--- config.mk ---
export PLATFORM = asap7
export DESIGN_NAME = seven_seg_scanner
export DESIGN_NICKNAME = d
export VERILOG_FILES = /design/src/rtl/seven_seg_scanner.sv
export SDC_FILE = /design/constraint.sdc
export NUM_CORES = 1
export LEC_CHECK = 0
export ABC_CLOCK_PERIOD_IN_PS = 810
export BUFFER_PORTS_ARGS = -buffer_cell BUFx4_ASAP7_75t_R
export CAP_MARGIN = 10
export CORE_MARGIN = 1.2
export CORE_UTILIZATION = 55
export CORNER = TC
export CTS_BUF_LIST = BUFx8_ASAP7_75t_R
export CTS_CLUSTER_DIAMETER = 5
export DETAILED_ROUTE_END_ITERATION = 10
export GPL_TIMING_DRIVEN = 0
export HOLD_SLACK_MARGIN = 12.0
export PLACE_DENSITY = 0.78
export SLEW_MARGIN = 20
export SYNTH_ARGS = -nofsm -noshare
export SYNTH_HDL_FRONTEND = slang
export SYNTH_SLANG_ARGS = --single-unit
--- constraint.sdc ---
# times in ps, capacitances in fF
create_clock -name clk_in -period 810 [get_ports clk_in]
set_clock_uncertainty 10 [all_clocks]
set_input_delay 162 -clock clk_in [delete_from_list [all_inputs] [get_ports clk_in]]
set_output_delay 162 -clock clk_in [all_outputs]
set_load 5 [all_outputs]
--- src/rtl/seven_seg_scanner.sv ---
// Multiplexed 7-segment scanner: scan_clk is sampled as data, one digit per rising edge.
// Optional macro SEG_LEADING_ZERO_BLANK_EN blanks leading-zero digits (digit 0 never blanked).
module seven_seg_scanner #(
   parameter int NUM_DIGITS = 4,
   localparam int IW = (NUM_DIGITS > 1) ? $clog2(NUM_DIGITS) : 1
) (
   input  logic                    clk_in,
   input  logic                    rst_n,
   input  logic                    scan_clk,
   input  logic [4*NUM_DIGITS-1:0] bcd_in,
   input  logic                    bcd_valid,
   output logic [IW-1:0]           dig_idx,
   output logic [NUM_DIGITS-1:0]   an_n,
   output logic [6:0]              seg_n,
   output logic                    frame_done
);

   localparam logic [IW-1:0] LAST = IW'(NUM_DIGITS - 1);

   logic                    s1, s2, s3;
   logic                    step, wrap, pending;
   logic [4*NUM_DIGITS-1:0] display, shadow, disp_next;
   logic [IW-1:0]           idx_next;
   logic [3:0]              nib;
   logic [6:0]              seg_next;

   function automatic logic [6:0] decode(input logic [3:0] n);
      case (n)
         4'd0:    decode = 7'b1000000;
         4'd1:    decode = 7'b1111001;
         4'd2:    decode = 7'b0100100;
         4'd3:    decode = 7'b0110000;
         4'd4:    decode = 7'b0011001;
         4'd5:    decode = 7'b0010010;
         4'd6:    decode = 7'b0000010;
         4'd7:    decode = 7'b1111000;
         4'd8:    decode = 7'b0000000;
         4'd9:    decode = 7'b0010000;
         default: decode = 7'b0111111;
      endcase
   endfunction

`ifdef SEG_LEADING_ZERO_BLANK_EN
   // True when digit i and every more-significant digit are zero (never for digit 0).
   function automatic logic lead_zero(input logic [4*NUM_DIGITS-1:0] v, input logic [IW-1:0] i);
      lead_zero = (i != '0);
      for (int j = 0; j < NUM_DIGITS; j++)
         if (j >= int'(i) && v[4*j +: 4] != 4'd0) lead_zero = 1'b0;
   endfunction
`endif

   assign step      = s2 & ~s3;
   assign wrap      = (dig_idx == LAST);
   assign idx_next  = wrap ? '0 : dig_idx + 1'b1;
   // Shadow lands at the wrap itself, so the new digit 0 already shows the new value.
   assign disp_next = (wrap && pending) ? shadow : display;
   assign nib       = disp_next[4*idx_next +: 4];

   always_comb begin
      seg_next = decode(nib);
`ifdef SEG_LEADING_ZERO_BLANK_EN
      if (lead_zero(disp_next, idx_next)) seg_next = 7'h7F;
`endif
   end

   always_ff @(posedge clk_in) begin
      if (!rst_n) begin
         s1         <= 1'b0;
         s2         <= 1'b0;
         s3         <= 1'b0;
         dig_idx    <= LAST;
         an_n       <= '1;
         seg_n      <= 7'h7F;
         frame_done <= 1'b0;
         display    <= '0;
         shadow     <= '0;
         pending    <= 1'b0;
      end else begin
         s1         <= scan_clk;
         s2         <= s1;
         s3         <= s2;
         frame_done <= step && wrap;
         if (step) begin
            dig_idx <= idx_next;
            an_n    <= ~({{(NUM_DIGITS-1){1'b0}}, 1'b1} << idx_next);
            seg_n   <= seg_next;
            display <= disp_next;
         end
         // A strobe coincident with a wrap keeps the flag set for the following wrap.
         if (bcd_valid) begin
            shadow  <= bcd_in;
            pending <= 1'b1;
         end else if (step && wrap) begin
            pending <= 1'b0;
         end
      end
   end

endmodule

==> impl_metrics.csv <==
group,metric,value,unit
status,status,"complete, no violations",
job,maxCapViolations,0,
placement,pre_cts_ws,483,ps
synthesis,synth_seq_cells,50,
grt,grt_pass1_wl,894,um
placement,gp_congestion,0.554,
synthesis,synth_comb_area_leader,"compound AO/OA/AOI/OAI gates",
routing,drc,0,
synthesis,synth_area_leader_cell,"DFFHQNx1",
grt,grt_start_max_net_pins,15,
synthesis,synth_compound_area_frac,0.254,
clock_network,cts_buffer_depth,2,
timing,fin_crit,379,ps
worst_setup_path,reg2reg_depth,7,
synthesis,seq_area_frac_synth,0.431,
clock_network,cts_setup_buffers,0,
timing,setup_viol,0,
timing,slew_headroom,0.736,
synthesis,syn_area,33.8,um2
timing,slew_violations,0,
worst_setup_path,reg2reg_setup_slack,499,ps
worst_setup_path,worstPathCellList,"BUFx3 -> INVx2 -> BUFx4",
synthesis,ys_types,25,
min_path,whs_path_depth,1,
finish,syn2layout_area_growth,18.6,%
placement,hpwl,410,um
worst_setup_path,arrival,207,ps
grt,grt_pass1_vias,2140,
synthesis,synth-main-ff-cell,"DFFHQNx1",
timing,hold_slack,40.1,ps
worst_setup_path,r2r-end,"seg_n[3]",
pwr,p_leak,36.9,nW
placement,dp_cells,358,
synthesis,synthTopCellsByCount,"INVx1, DFFHQNx1, NAND2x1, OA211x2, BUFx2",
worst_setup_path,worstPathMaxFanout,10,
worst_setup_path,slowest_delay,71,ps
routing,dr.pass1.iters,4,
die,die_x,10.2,um
synthesis,synth_nets,290,
worst_setup_path,cp.required,638,ps
die,die-area,105,um2
finish,multiInputGateArea,15.3,um2
finish,final_nets,329,
clock_network,ctsRootBufferMaster,"BUFx8",
routing,routed_wl,526,um
clock_network,path_clk_slew,17,ps
synthesis,yosys.area_share.adder,0,
finish,num_antenna_cells,0,
timing,finalCritPeriodShare,0.468,
clock_network,cts_tree,"done",
die,coreArea,58.8,um2
synthesis,synth.most_common_cell,"INVx1",
clock_network,cts.sink_count,50,
routing,drt_iter0_markers,64,
clock_network,htree_levels,2,
grt,overflow,0,
routing,antenna_left,0,
grt,grt_usage,0.0657,
min_path,min-delay-start,"s1",
worst_setup_path,end_kind,"output port",
die,num_rows,28,
worst_setup_path,critPathLaunchType,"register",
synthesis,synth_xor_xnor_area_share,0.00949,
synthesis,synth_area_leaders,"DFFHQNx1, OA211x2, NAND2x1",
timing,hold_viol_final,0,
timing,worst_slew_pin_slew,84.3,ps
pwr,power,0.000164,W
pwr,power.density,4090,nW/um2
worst_setup_path,critPathTopFamily,"buffers and inverters",
finish,n_fill_cell,314,
timing,finalWorstSetupSlack,431,ps
finish,seqCellArea,14.6,um2
timing,fmax,2640,MHz
min_path,hp-class,"reg -> reg",
worst_setup_path,cp_num_buf_inv,3,
clock_network,post_cts.resized_instances,0,
synthesis,yosys.area_share.simple,0.188,
synthesis,syn_area_per_cell,0.125,um2
synthesis,synthCells,270,
worst_setup_path,reg2reg_from,"dig_idx[1]",
die,io_pins,34,
routing,dr_total_vias,2287,
synthesis,async_flop_share,0,
placement,numPortBuffers,32,
clock_network,cts_buffers,5,
worst_setup_path,worst_path_max_delay_cell,"DFFHQNx1",
routing,wl_per_cell,1.44,um
clock_network,cts_hold_buf,0,
synthesis,yosysTopAreaCellShare,0.431,
routing,routed_via_density,6.25,
finish,fin_cells,366,
die,die_h,10.2,um
clock_network,insertion_delay,49,ps
synthesis,yosysWarnings,1,
pwr,ir_drop,1190,uV
worst_setup_path,path_class,"reg -> out",
timing,finalSetupTns,0,ps
finish,drive_gt1_frac,0.387,
timing,rsz0062_at_grt,"false",
die,initial_core_util,0.575,
min_path,hold_path_end,"s2",
cell usage in the layout, fill, tap and decap left out:
| cell | synthesis | layout |
|---|---|---|
| INVx1 | 52 | 52 |
| DFFHQNx1 | 50 | 50 |
| NAND2x1 | 44 | 44 |
| OA211x2 | 38 | 38 |
| BUFx4 | 0 | 32 |
| BUFx2 | 14 | 14 |
| AO21x1 | 13 | 13 |
| AND2x2 | 11 | 11 |
| BUFx8 | 0 | 8 |
| AO221x1 | 6 | 6 |
| OA21x2 | 5 | 5 |
| AND3x1 | 5 | 5 |
| NOR2x1 | 5 | 5 |
| OAI21x1 | 5 | 5 |
| BUFx3 | 3 | 3 |
| AOI21x1 | 3 | 3 |
| INVx2 | 2 | 2 |
| BUFx6f | 2 | 2 |
| AOI221x1 | 2 | 2 |
| OR4x1 | 2 | 2 |
| XNOR2x2 | 2 | 2 |
| NOR2x2 | 1 | 1 |
| OR2x2 | 1 | 1 |
| AND2x4 | 1 | 1 |
| AO22x1 | 1 | 1 |
| AOI22x1 | 1 | 1 |
| OR3x1 | 1 | 1 |
final cells by class:
type                            instances  area share
Buffer                                 19      0.0393
Clock buffer                            8      0.0349
Inverter                               54      0.0596
Multi-Input combinational cell        147       0.380
Sequential cell                        50       0.364
Tap cell                               56      0.0407
Timing Repair Buffer                   32      0.0815
report_power, final:
| part | switching, W | internal [W] |
|---|---|---|
| Sequential | 0.00000148 | 0.0000771 |
| Combinational | 0.0000149 | 0.0000144 |
| Clock | 0.0000228 | 0.0000334 |
| Total | 0.0000392 | 0.000125 |
registers in the layout, indices dropped and copies added (netlist names):
name / cells
an_n: 4
dig_idx: 2
display: 16
frame_done: 1
pending: 1
s1: 1
s2: 1
s3: 1
seg_n: 7
shadow: 16
cells by family (layout without fill, tap and decap cells):
group / count (synthesis) / count (layout)
flops: 50 / 50
xor+xnor: 2 / 2
simple gates: 71 / 71
compound gates: 74 / 74
buf+inv: 73 / 113
worst max-delay path by stage:
| stage | from | to | slack (ps) | depth (start not counted) |
|---|---|---|---|---|
| 3_3_place_gp | dig_idx[1] | dig_idx[1] | 483 | 3 |
| 4_1_cts | dig_idx[1] | dig_idx[1] | 429 | 3 |
| 3_5_place_dp | dig_idx[1] | dig_idx[1] | 483 | 3 |
| 2_1_floorplan | bcd_valid | shadow[15] | 511 | 4 |
| 6_report | dig_idx[1] | dig_idx[1] | 431 | 3 |
| 5_1_grt | dig_idx[1] | dig_idx[1] | 423 | 3 |
routing by layer:
layer	vias to the layer above	track usage	wire (um)
M5	0	0.0240	20
M2	1210	0.137	208
M1	954	-	-
M3	99	0.135	258
M7	-	0	0
M4	24	0.0235	38
M6	0	0	0
stage by stage:
| step | util | area [um2] |
|---|---|---|
| floorplan | - | 33.8 |
| finish | 0.682 | 40.1 |
| global placement | 0.658 | 38.7 |
| detailed placement | 0.658 | 38.7 |
| CTS | 0.682 | 40.1 |
| global route | 0.682 | 40.1 |
(Power assumes the default switching activity.)
